===== config.mk =====
export PLATFORM = asap7
export DESIGN_NAME = p2s_scan_master
export DESIGN_NICKNAME = d
export VERILOG_FILES = /design/src/rtl/p2s_scan_master.sv
export SDC_FILE = /design/constraint.sdc
export NUM_CORES = 1
export LEC_CHECK = 0
export ABC_AREA = 1
export ABC_CLOCK_PERIOD_IN_PS = 766
export BUFFER_PORTS_ARGS = -buffer_cell BUFx2_ASAP7_75t_R
export CORE_MARGIN = 1
export CORE_UTILIZATION = 45
export CORNER = WC
export CTS_CLUSTER_SIZE = 28
export DETAILED_ROUTE_END_ITERATION = 10
export SYNTH_ARGS = -nofsm -noshare
export SYNTH_HDL_FRONTEND = slang
export SYNTH_SLANG_ARGS = --single-unit

===== constraint.sdc =====
# times in ps, capacitances in fF
create_clock -name clk -period 766 [get_ports clk]
set_clock_uncertainty 5 [all_clocks]
set_input_delay 0 -clock clk [delete_from_list [all_inputs] [get_ports clk]]
set_output_delay 0 -clock clk [all_outputs]
set_load 0.5 [all_outputs]

===== src/rtl/p2s_scan_master.sv =====
// p2s_scan_master
// Master-side sequencer for a chain of parallel-to-serial shift slaves.
// A frame has four parts. First, sld_n is pulsed low so the slaves latch
// their parallel inputs. Next, a setup half-period lets the data settle.
// Then sclk is pulsed NBIT times, and the returned serial stream is sampled
// LSB-first. Finally, the assembled word is published on o_po with a
// one-cycle o_po_vld strobe.
// Frames run single-shot on request, or free-running with an idle gap.
//
// Optional build macro: P2S_SCAN_FILTER_EN
//   When it is defined, a frame is published only if it matches the frame
//   captured just before it (two-frame match).
//
// Ports:
//   clk         system clock
//   rst         asynchronous, active-high reset
//   i_scan_en   auto mode; frames repeat with SCAN_GAP idle cycles between them
//   i_scan_req  single-shot frame request (level, sampled)
//   i_si        serial data from the slave chain (asynchronous)
//   o_sclk      shift clock to the slaves (registered)
//   o_sld_n     active-low parallel load to the slaves (registered)
//   o_po        last published frame; bit 0 is the first serial bit
//   o_po_vld    one-cycle pulse when o_po updates
//   o_busy      high from LOAD through DONE
module p2s_scan_master #(
    parameter int NBIT      = 64,
    parameter int SCLK_HALF = 16,
    parameter int LD_CYC    = 4,
    parameter int SCAN_GAP  = 1024
) (
    input  logic            clk,
    input  logic            rst,
    input  logic            i_scan_en,
    input  logic            i_scan_req,
    input  logic            i_si,
    output logic            o_sclk,
    output logic            o_sld_n,
    output logic [NBIT-1:0] o_po,
    output logic            o_po_vld,
    output logic            o_busy
);

    localparam int BIT_W   = (NBIT > 1) ? $clog2(NBIT) : 1;
    localparam int CNT_MAX = (LD_CYC > SCLK_HALF) ? LD_CYC : SCLK_HALF;
    localparam int CNT_W   = (CNT_MAX > 1) ? $clog2(CNT_MAX) : 1;
    localparam int GAP_W   = (SCAN_GAP > 1) ? $clog2(SCAN_GAP) : 1;

    localparam logic [CNT_W-1:0] LD_LAST   = CNT_W'(LD_CYC - 1);
    localparam logic [CNT_W-1:0] HALF_LAST = CNT_W'(SCLK_HALF - 1);
    localparam logic [BIT_W-1:0] BIT_LAST  = BIT_W'(NBIT - 1);
    localparam logic [GAP_W-1:0] GAP_LAST  = GAP_W'(SCAN_GAP - 1);

    typedef enum logic [2:0] {
        S_IDLE,
        S_LOAD,
        S_SETUP,
        S_SHIFT,
        S_DONE
    } state_t;

    state_t            r_state;
    state_t            w_next;
    logic [CNT_W-1:0]  r_cnt;
    logic [BIT_W-1:0]  r_bit;
    logic [GAP_W-1:0]  r_gap;
    logic              r_pending;
    logic              r_si_meta;
    logic              r_si_s;
    logic              r_sclk;
    logic              r_sld_n;
    logic [NBIT-1:0]   r_shreg;
    logic [NBIT-1:0]   r_po;
    logic              r_po_vld;
`ifdef P2S_SCAN_FILTER_EN
    logic [NBIT-1:0]   r_prev;
`endif

    logic w_ld_end;
    logic w_half_end;
    logic w_last_bit;
    logic w_gap_hit;
    logic w_trig;
    logic w_sclk_nxt;
    logic w_publish;

    always_comb begin
        w_next     = r_state;
        w_sclk_nxt = 1'b0;
        w_ld_end   = (r_cnt == LD_LAST);
        w_half_end = (r_cnt == HALF_LAST);
        w_last_bit = (r_bit == BIT_LAST);
        // The gap counter stops one short of SCAN_GAP, so that the cycle
        // that leaves IDLE is itself the SCAN_GAP-th idle cycle.
        w_gap_hit  = (r_gap == GAP_LAST);
        w_trig     = r_pending | i_scan_req | (i_scan_en & w_gap_hit);
`ifdef P2S_SCAN_FILTER_EN
        w_publish  = (r_shreg == r_prev);
`else
        w_publish  = 1'b1;
`endif
        case (r_state)
            S_IDLE:  if (w_trig) w_next = S_LOAD;
            S_LOAD:  if (w_ld_end) w_next = S_SETUP;
            S_SETUP: begin
                if (w_half_end) w_next = S_SHIFT;
                w_sclk_nxt = w_half_end;
            end
            S_SHIFT: begin
                if (w_half_end && !r_sclk && w_last_bit) w_next = S_DONE;
                // The end of a high phase drops sclk. The end of a low phase
                // raises it again, except after the final pulse.
                w_sclk_nxt = w_half_end ? (~r_sclk & ~w_last_bit) : r_sclk;
            end
            S_DONE:  w_next = S_IDLE;
            default: w_next = S_IDLE;
        endcase
    end

    // Control state, strobes and the published word.
    always_ff @(posedge clk or posedge rst) begin
        if (rst) begin
            r_state   <= S_IDLE;
            r_cnt     <= '0;
            r_bit     <= '0;
            r_gap     <= '0;
            r_pending <= 1'b0;
            r_sclk    <= 1'b0;
            r_sld_n   <= 1'b1;
            r_po      <= '0;
            r_po_vld  <= 1'b0;
`ifdef P2S_SCAN_FILTER_EN
            r_prev    <= '0;
`endif
        end else begin
            r_state <= w_next;
            r_sclk  <= w_sclk_nxt;
            r_sld_n <= (w_next != S_LOAD);

            if (r_state == S_IDLE || r_state == S_DONE || w_next != r_state ||
                (r_state == S_SHIFT && w_half_end))
                r_cnt <= '0;
            else
                r_cnt <= r_cnt + 1'b1;

            if (r_state != S_SHIFT)
                r_bit <= '0;
            else if (w_half_end && !r_sclk && !w_last_bit)
                r_bit <= r_bit + 1'b1;

            if (r_state == S_IDLE && w_next == S_IDLE) begin
                if (!w_gap_hit) r_gap <= r_gap + 1'b1;
            end else begin
                r_gap <= '0;
            end

            if (r_state == S_IDLE)
                r_pending <= 1'b0;
            else if (i_scan_req)
                r_pending <= 1'b1;

            r_po_vld <= (w_next == S_DONE) && w_publish;
            if ((w_next == S_DONE) && w_publish) r_po <= r_shreg;
`ifdef P2S_SCAN_FILTER_EN
            if (w_next == S_DONE) r_prev <= r_shreg;
`endif
        end
    end

    // Input synchroniser and capture shift register.
    // Every bit is rewritten in every frame, so these need no reset.
    always_ff @(posedge clk) begin
        r_si_meta <= i_si;
        r_si_s    <= r_si_meta;
        if (r_state == S_SHIFT && r_sclk && w_half_end)
            r_shreg[r_bit] <= r_si_s;
    end

    assign o_sclk   = r_sclk;
    assign o_sld_n  = r_sld_n;
    assign o_po     = r_po;
    assign o_po_vld = r_po_vld;
    assign o_busy   = (r_state != S_IDLE);

endmodule

==> results of run 1 <==
## kinds of logic (layout without fill, tap and decap cells)
family | after synthesis | in the layout
AND/OR/NAND/NOR | 254 | 254
buffers and inverters | 200 | 285
AO/OA/AOI/OAI | 180 | 180
flip-flops | 156 | 156
XOR/XNOR | 11 | 11
other | 1 | 90
## cells in the final DEF (no fill, tap or decap), types with 8 or more instances in the layout
cell and n:
BUFx10 17, XOR2x2 8, AND3x1 66, DFFASRHQNx1 90, AND2x2 9, TIEHIx1 90, AO21x2 17, NOR2x1 54
OR4x1 19, DFFHQNx1 65, AO21x1 79, OR3x1 43, NAND2x1 47, OAI21x1 75, INVx1 147, BUFx2 98
## power by group through the flow
| stage | combinational (µW) | clock, µW | sequential, µW |
|---|---|---|---|
| after global placement | 51.2 | 0 | 161 |
| final | 53.5 | 172 | 157 |
| after CTS | 53.7 | 174 | 157 |
| after global routing | 57.0 | 180 | 157 |
| after detailed placement | 51.1 | 0 | 161 |
| after floorplan | 49.9 | 0 | 158 |
## metal layers
layer / track usage [%] / vias up / wire length, µm
M7: 0 / - / 0
M6: 0 / 0 / 0
M5: 1.88 / 0 / 38
M4: 2.47 / 55 / 136
M3: 16.3 / 288 / 1010
M2: 19.8 / 3916 / 855
M1: - / 2781 / -
## cell type report
class,count,area (µm²),share of cell area [%]
Inverter,155,6.97,5.63
Sequential cell,156,53.4,43.1
Timing Repair Buffer,98,7.26,5.87
Tie cell,90,3.94,3.18
Multi-Input combinational cell,445,43.7,35.3
Clock buffer,24,4.56,3.69
Tap cell,114,3.32,2.69
Clock inverter,8,0.642,0.518
## flip-flops by register name, summed over array words and instances, names as in the netlist
signal     flops
o_po_vld       1
r_si_meta      1
o_sclk         1
r_shreg       64
r_pending      1
o_sld_n        1
o_po          64
r_bit          6
r_si_s         1
r_cnt          4
r_state        2
r_gap         10
## worst max path at each step
stage	slack (ps)	depth (start not counted)	end
after floorplan	212	1	o_sld_n
after global placement	184	8	o_po[57]
after detailed placement	171	8	o_po[53]
after CTS	166	8	o_po[56]
after global routing	140	8	o_po[51]
final	158	8	o_po[57]
## metrics by stage
stage               power [µW]  util [%]  cells
CTS                        384      52.1   1090
global route               394      52.1   1090
global placement           212      49.2   1038
finish                     382      52.1   1090
floorplan                  208         -    891
detailed placement         212      49.2   1038
## critical path: cells and delay by family, from the launching register on
family | cells | cell delay (ps)
flip-flops | 1 | 129
AO/OA/AOI/OAI | 1 | 35
buffers and inverters | 3 | 210
AND/OR/NAND/NOR | 4 | 172
==> impl_metrics.csv, run 1 <==
group,metric,value,unit
run_status,outcome,"complete, no violations",
yosys,yosys-top-cells-count,"INVx1 (148), DFFASRHQNx1 (90), AO21x1 (79), OAI21x1 (75)",
drt,routed-via-count,7040,
sta,fin_setup_tns,0,ps
yosys,yosysWarningCount,1,
worst_setup_path,crit_path_start,"r_bit[1]",
yosys,avgSynthCellArea,0.134,µm²
clock_tree,cts_max_level,4,
hold_path,hold_start,"i_scan_en",
die,start_util,45.4,%
sta,rsz0062_at_grt,"false",
worst_setup_path,r2r_slack,158,ps
worst_setup_path,r2r-end,"o_po[57]",
placement,dp_hpwl,1340,µm
drt,vias_per_cell,6.46,
worst_setup_path,path_max_fanout,75,
hold_path,hold_class,"input port to register",
global_routing,grt_usage,8.25,%
global_routing,grt_pass1_vias,6365,
worst_setup_path,r2r_start,"r_bit[1]",
yosys,synth-xor-area-share,1.64,%
global_routing,grt_max_degree,76,
sta,fmaxAchievable,1.65,GHz
sta,worst_pin_slew,278,ps
hold_path,holdPathEnd,"o_sld_n",
sta,setup_ws,158,ps
global_routing,grt_pass1_wl,3220,µm
clock_tree,clkSlewWorstSetupHoldPaths,24,ps
power,ir_drop,1.33,mV
clock_tree,cts_setup_buffers,0,
clock_tree,cts_hold_buf,20,
die,ios,73,
yosys,synthAdderAreaFrac,0,%
yosys,synth.most_common_cell,"INVx1",
yosys,ys.flop_type,"DFFASRHQNx1",
power,leakage,1.44,µW
die,die-area,306,µm²
worst_setup_path,worstPathRequired,853,ps
sta,slew_viol_final,0,
drt,drt-initial-drc-count,139,
die,rows,57,
sta,finalHoldViolations,0,
placement,portBuffers,72,
worst_setup_path,start_kind,"register",
sta,relSlewSlack,13.1,%
yosys,synth_top_area_cell,"DFFASRHQNx1",
yosys,yosys.area_share.simple,21.7,%
worst_setup_path,end_kind,"register",
drt,drtPass1Iterations,4,
die,coreArea,238,µm²
clock_tree,clock_latency,126,ps
drt,totalWireLength,2040,µm
worst_setup_path,crit_path_cell_trace,"INVx2 > AND3x1 > NAND2x2 > NOR2x2 > AND2x4 > INVx4 > BUFx2 > AO21x1",
sta,fin_crit_sh,79.4,%
clock_tree,cts_buffer_depth,2,
power,power_switching,113,µW
worst_setup_path,arrival,695,ps
die,die_x,17.5,µm
clock_tree,cts_buffers,17,
yosys,ys_seq_elements,156,
yosys,synth_area_leaders,"DFFASRHQNx1 (32%), DFFHQNx1 (18%), OAI21x1 (8.1%)",
yosys,synth_comb_area_leader,"simple AND/OR/NAND/NOR gates",
finish,nNetsFinal,968,
die,die_height,17.5,µm
power,p_comb_share,14.0,%
power,p_clk_share,45.0,%
sta,setup_viol,0,
power,swShare,29.5,%
finish,diodes,0,
yosys,synth_cell_types,30,
clock_tree,clock-sinks,156,
global_routing,grt.overflow.total,0,
finish,fillers,1288,
finish,area_growth,14.7,%
clock_tree,cts_tree,"built",
drt,drcViolationCount,0,
sta,min_period,608,ps
placement,placed_area,117,µm²
worst_setup_path,max_stage_delay,129,ps
clock_tree,cts_root_buffer,"BUFx4",
power,intPower,268,µW
yosys,synth_top_area_share,31.6,%
yosys,synthArstFlopShare,57.7,%
yosys,synth-compound-area-share,17.1,%
job,maxCapViolations,0,
drt,detail-route-antenna-nets,0,
finish,drive_above_1_share,19.5,%
yosys,synth_sequential_area_ratio,49.5,%
finish,postLayoutCellArea,124,µm²
placement,dp_slack,171,ps
power,power_density,3090,nW/µm²
yosys,syn_area,108,µm²
worst_setup_path,crit_type,"register to register",
yosys,synth_cells,802,
power,p_seq_share,41.0,%
sta,holdWs,3.99,ps
placement,gp_congestion,0.547,
worst_setup_path,slowest_stage,"DFFASRHQNx1",
drt,wl_per_cell,1.87,µm
hold_path,holdPathStages,7,
worst_setup_path,reg2regPathDepth,8,
Power figures use the tool's default switching activity.
==> run 2, diff against run 1 <==
Settings changed: ABC_CLOCK_PERIOD_IN_PS 766 to 592.
Clock period 766 ps to 592 ps, I/O delays scaled along.
==> run 2 against run 1 <==
  * Sequential share of layout area fell by 0.60 points
  * Design area rose by 1.4%
  * Sequential cell count did not move
  * Count of clock-buffer cells in the layout fell by 1
  * Register-to-register slack got worse by 84 ps
  * Non-clock buffer count rose by 11
  * Setup slack got worse by 84 ps
  * Core utilization rose by 0.74 points
  * Routed wire length fell by 0.34%
  * Critical path depth rose by 1
  * Maximum frequency rose by 17%
  * Highest routed layer unchanged
==> impl_metrics.csv, run 2 (synthesis results as in run 1) <==
group,metric,value,unit
placement,placed_area,118,µm²
power,leakage,1.47,µW
die,die_height,17.5,µm
power,p_clk_share,45.8,%
sta,finalHoldViolations,0,
placement,dp_hpwl,1370,µm
placement,gp_congestion,0.540,
clock_tree,cts_buffers,17,
worst_setup_path,reg2regPathDepth,9,
job,maxCapViolations,0,
sta,slew_viol_final,0,
clock_tree,clkSlewWorstSetupHoldPaths,24,ps
drt,vias_per_cell,6.38,
finish,postLayoutCellArea,126,µm²
finish,nNetsFinal,979,
clock_tree,cts_hold_buf,21,
sta,fin_setup_tns,0,ps
worst_setup_path,end_kind,"register",
sta,fmaxAchievable,1.93,GHz
clock_tree,cts_setup_buffers,0,
drt,wl_per_cell,1.84,µm
drt,drt-initial-drc-count,101,
power,p_seq_share,40.3,%
power,p_comb_share,14.0,%
global_routing,grt.overflow.total,0,
power,power_switching,151,µW
finish,fillers,1296,
power,power_density,3990,nW/µm²
drt,routed-via-count,7019,
finish,area_growth,16.4,%
power,ir_drop,1.84,mV
worst_setup_path,r2r-end,"r_shreg[18]",
sta,worst_pin_slew,201,ps
die,ios,73,
hold_path,holdPathEnd,"r_pending",
power,swShare,30.1,%
clock_tree,clock-sinks,156,
worst_setup_path,r2r_start,"r_state[0]",
hold_path,hold_start,"i_scan_req",
die,die-area,306,µm²
placement,portBuffers,72,
drt,totalWireLength,2030,µm
clock_tree,cts_root_buffer,"BUFx4",
worst_setup_path,worstPathRequired,681,ps
global_routing,grt_usage,8.28,%
drt,drcViolationCount,0,
clock_tree,cts_max_level,4,
global_routing,grt_max_degree,56,
clock_tree,cts_buffer_depth,2,
finish,drive_above_1_share,20.4,%
sta,rsz0062_at_grt,"false",
drt,detail-route-antenna-nets,0,
finish,final_cell_mix,"INVx1 (147), BUFx2 (101), DFFASRHQNx1 (90), TIEHIx1 (90), AO21x1 (79)",
clock_tree,clock_latency,126,ps
finish,diodes,0,
clock_tree,cts_tree,"built",
worst_setup_path,start_kind,"register",
die,start_util,45.4,%
die,die_x,17.5,µm
power,intPower,349,µW
global_routing,grt_pass1_wl,3240,µm
sta,relSlewSlack,37.0,%
sta,fin_crit_sh,87.4,%
sta,min_period,518,ps
hold_path,hold_class,"input port to register",
worst_setup_path,r2r_slack,74,ps
run_status,outcome,"complete, no violations",
global_routing,grt_pass1_vias,6464,
worst_setup_path,arrival,607,ps
die,coreArea,238,µm²
worst_setup_path,path_max_fanout,10,
drt,drtPass1Iterations,3,
hold_path,holdPathStages,7,
finish,final_common_cell,"INVx1",
worst_setup_path,crit_type,"register to register",
sta,setup_viol,0,
die,rows,57,
==> run 2: cell types whose count changed in the layout (fill, tap and decap cells not counted), sizes merged <==
cell     delta
BUF        +10
CKINVDC     +2
INV         -1
==> run 2: critical path, stage by stage (launching register included) <==
cell	delay, ps
DFFASRHQNx1	110
INVx2	24
AND3x1	52
NAND2x2	45
NOR2x2	46
NAND2x2	57
INVx2	44
NAND2x2	52
OAI21x1	27
OAI21x1	17
==> run 2: worst max-delay path by stage <==
stage	startpoint	end	slack, ps	depth (start not counted)
global placement	r_bit[0]	r_bit[1]	91	8
floorplan	rst	o_sld_n	38	1
detailed placement	r_state[0]	r_shreg[19]	84	9
global route	r_state[0]	r_shreg[17]	50	9
CTS	r_state[0]	r_shreg[19]	74	9
finish	r_state[0]	r_shreg[18]	74	9
==> run 2: final cells by class <==
class | instances | area (µm²) | area share [%]
repair buffers | 109 | 8.43 | 6.71
clock buffers | 23 | 4.52 | 3.60
well taps | 114 | 3.32 | 2.65
tie cells | 90 | 3.94 | 3.14
flip-flops and latches | 156 | 53.4 | 42.5
inverters | 155 | 6.97 | 5.55
multi-input cells | 445 | 43.7 | 34.8
clock inverters | 9 | 1.27 | 1.01
==> run 2: power groups by stage <==
stage | Combinational (µW) | Clock (µW) | Sequential, µW
after floorplan | 64.3 | 0 | 205
after global placement | 66.1 | 0 | 207
after detailed placement | 66.7 | 0 | 208
after CTS | 70.8 | 232 | 202
after global routing | 74.7 | 240 | 202
final | 69.9 | 229 | 202
==> run 2: metrics by stage <==
step	worst slack (ps)	hold slack [ps]	cells	utilization, %	power (µW)
5_1_grt	49.7	8.59	1101	52.8	517
3_3_place_gp	91.0	4.18	1048	49.7	274
4_1_cts	73.6	5.40	1101	52.8	505
3_5_place_dp	84.3	4.27	1048	49.7	274
2_1_floorplan	38.0	-21.0	891	-	269
6_report	74.4	9.33	1101	52.8	501
==> run 2: metal layers <==
metal / wire length, µm / vias to the layer above / share of wire [%] / global-route usage (%)
M7: 0 / - / 0 / 0
M6: 0 / 0 / 0 / 0
M5: 54 / 0 / 2.7 / 2.39
M4: 126 / 67 / 6.2 / 2.47
M3: 972 / 262 / 48 / 16.1
M2: 875 / 3887 / 43 / 19.7
M1: - / 2803 / - / -
==> run 3, diff against run 2 <==
Settings changed: BUFFER_PORTS_ARGS -buffer_cell BUFx2_ASAP7_75t_R to unset, DONT_BUFFER_PORTS set to 1.
==> run 3 against run 2 <==
  * The run now ends with negative hold slack unresolved
  * Critical path depth stayed put
  * Via count is 1.8% lower
  * Combinational power is 0.7% higher
  * Clock power is 2% lower
  * Maximum frequency is 1.8% lower
  * Largest cell class unchanged
==> impl_metrics.csv, run 3 (synthesis results as in run 1) <==
group,metric,value,unit
global_routing,grt_pass1_vias,6446,
sta,fin_setup_tns,0,ps
sta,finalHoldViolations,2,
die,die-area,306,µm²
drt,detail-route-antenna-nets,0,
sta,setup_ws,65.0,ps
worst_setup_path,slowest_stage,"DFFASRHQNx1",
sta,fin_crit_sh,89.0,%
drt,wl_m2,820,µm
placement,gp_congestion,0.557,
drt,wl_per_cell,2.00,µm
sta,worst_pin_slew,203,ps
finish,final_cell_mix,"INVx1 (147), DFFASRHQNx1 (90), TIEHIx1 (90)",
die,ios,73,
clock_tree,cts_tree,"built",
clock_tree,clkSlewWorstSetupHoldPaths,24,ps
worst_setup_path,crit_type,"register to register",
sta,min_period,527,ps
placement,dp_hpwl,1430,µm
sta,slew_viol_final,0,
global_routing,grt_pass1_wl,3270,µm
run_status,failed_checks,"negative hold slack",
clock_tree,cts_buffer_depth,2,
finish,final_common_cell,"INVx1",
drt,drt-initial-drc-count,172,
worst_setup_path,worstPathRequired,682,ps
power,power_density,4160,nW/µm²
worst_setup_path,start_kind,"register",
clock_tree,cts_buffers,17,
worst_setup_path,crit_path_cell_trace,"NOR2x1 > AND3x1 > NAND2x2 > NOR2x2 > NAND2x2 > INVx2 > NAND2x2 > OAI21x1 > OAI21x1",
die,start_util,45.4,%
drt,routed-via-count,6890,
finish,drive_above_1_share,13.9,%
clock_tree,cts_max_level,4,
run_status,outcome,"finished with violations",
drt,vias_per_cell,6.71,
worst_setup_path,arrival,617,ps
job,maxCapViolations,0,
placement,dp_slack,74.4,ps
global_routing,grt.overflow.total,0,
sta,fmaxAchievable,1.90,GHz
finish,area_growth,10.8,%
clock_tree,clock-sinks,156,
drt,drtPass1Iterations,3,
sta,holdWs,-1.44,ps
sta,rsz0062_at_grt,"false",
drt,totalWireLength,2050,µm
die,coreArea,238,µm²
clock_tree,cts_root_buffer,"BUFx4",
die,die_height,17.5,µm
drt,drcViolationCount,0,
worst_setup_path,path_max_fanout,10,
power,leakage,1.31,µW
drt,m4WireLength,145,µm
finish,nNetsFinal,905,
placement,portBuffers,0,
hold_path,hold_class,"input port to async pin",
die,die_x,17.5,µm
finish,diodes,0,
sta,setup_viol,0,
sta,relSlewSlack,36.7,%
global_routing,grt_max_degree,55,
die,rows,57,
worst_setup_path,crit_top_cell,"NAND2x2",
worst_setup_path,max_stage_delay,122,ps
global_routing,grt_usage,8.37,%
clock_tree,clock_latency,124,ps
power,ir_drop,1.45,mV
worst_setup_path,end_kind,"register",
drt,m3WireLength,1020,µm
-- run 3: cell types whose count changed in the layout (fill, tap and decap cells not counted), sizes merged --
cell	delta
CKINVDC	-2
BUF	-72
-- run 3: worst max-delay path: cells and delay by family (launching register included) --
kind                   cells  cell delay (ps)
and+or+nand+nor            6              275
DFF                        1              122
AOI/OAI and AO/OA          2               47
buffers and inverters      1               44
-- run 3: cell type report --
type                    count  area, µm²
fillers                  1238        118
flip-flops and latches    156       53.4
repair buffers             35       2.86
clock inverters             7      0.598
multi-input cells         445       43.7
well taps                 114       3.32
inverters                 155       6.97
clock buffers              25       4.71
tie cells                  90       3.94
-- run 3: stage by stage --
step           cell area (µm²)  power, µW  instances  util, %
2_1_floorplan              112        269        891        -
3_5_place_dp               112        272        973     47.3
3_3_place_gp               112        271        973     47.3
4_1_cts                    119        500       1027     50.3
5_1_grt                    119        511       1027     50.3
6_report                   119        497       1027     50.3
-- run 3: power by group --
part	switching (µW)	internal [µW]	total, µW	leakage (µW)
clock	93.2	132	225	0.105
sequential	7.25	194	202	0.348
combinational	45.0	24.6	70.4	0.856
total	145	350	497	1.31
-- run 3: what timing repair did --
item                                    in CTS  in global routing
hold buffers                                22                  0
endpoints found under the hold margin       72                  0
endpoints found under the setup margin       0                  0
setup buffers                                0                  0
-- run 3: routing by layer --
metal | GRT usage, % | part of all wire (%) | vias to the layer above
M7 | 0 | 0 | -
M6 | 0 | 0 | 0
M5 | 2.39 | 3.3 | 0
M4 | 2.42 | 7.1 | 61
M3 | 16.8 | 50 | 306
M2 | 19.4 | 40 | 3868
M1 | - | - | 2655
-- run 3: final timing paths --
check                                start          end  slack [ps]  cells after the start
max in group asynchronous              rst     o_po[58]         504                      6
worst max-delay path              r_cnt[0]  r_shreg[55]          65                      9
min in group clk                i_scan_req    r_pending          13                      7
worst min register to register   r_si_meta       r_si_s          59                      1
worst min-delay path                   rst     r_gap[9]          -1                      6
worst max register to register    r_cnt[0]  r_shreg[55]          65                      9
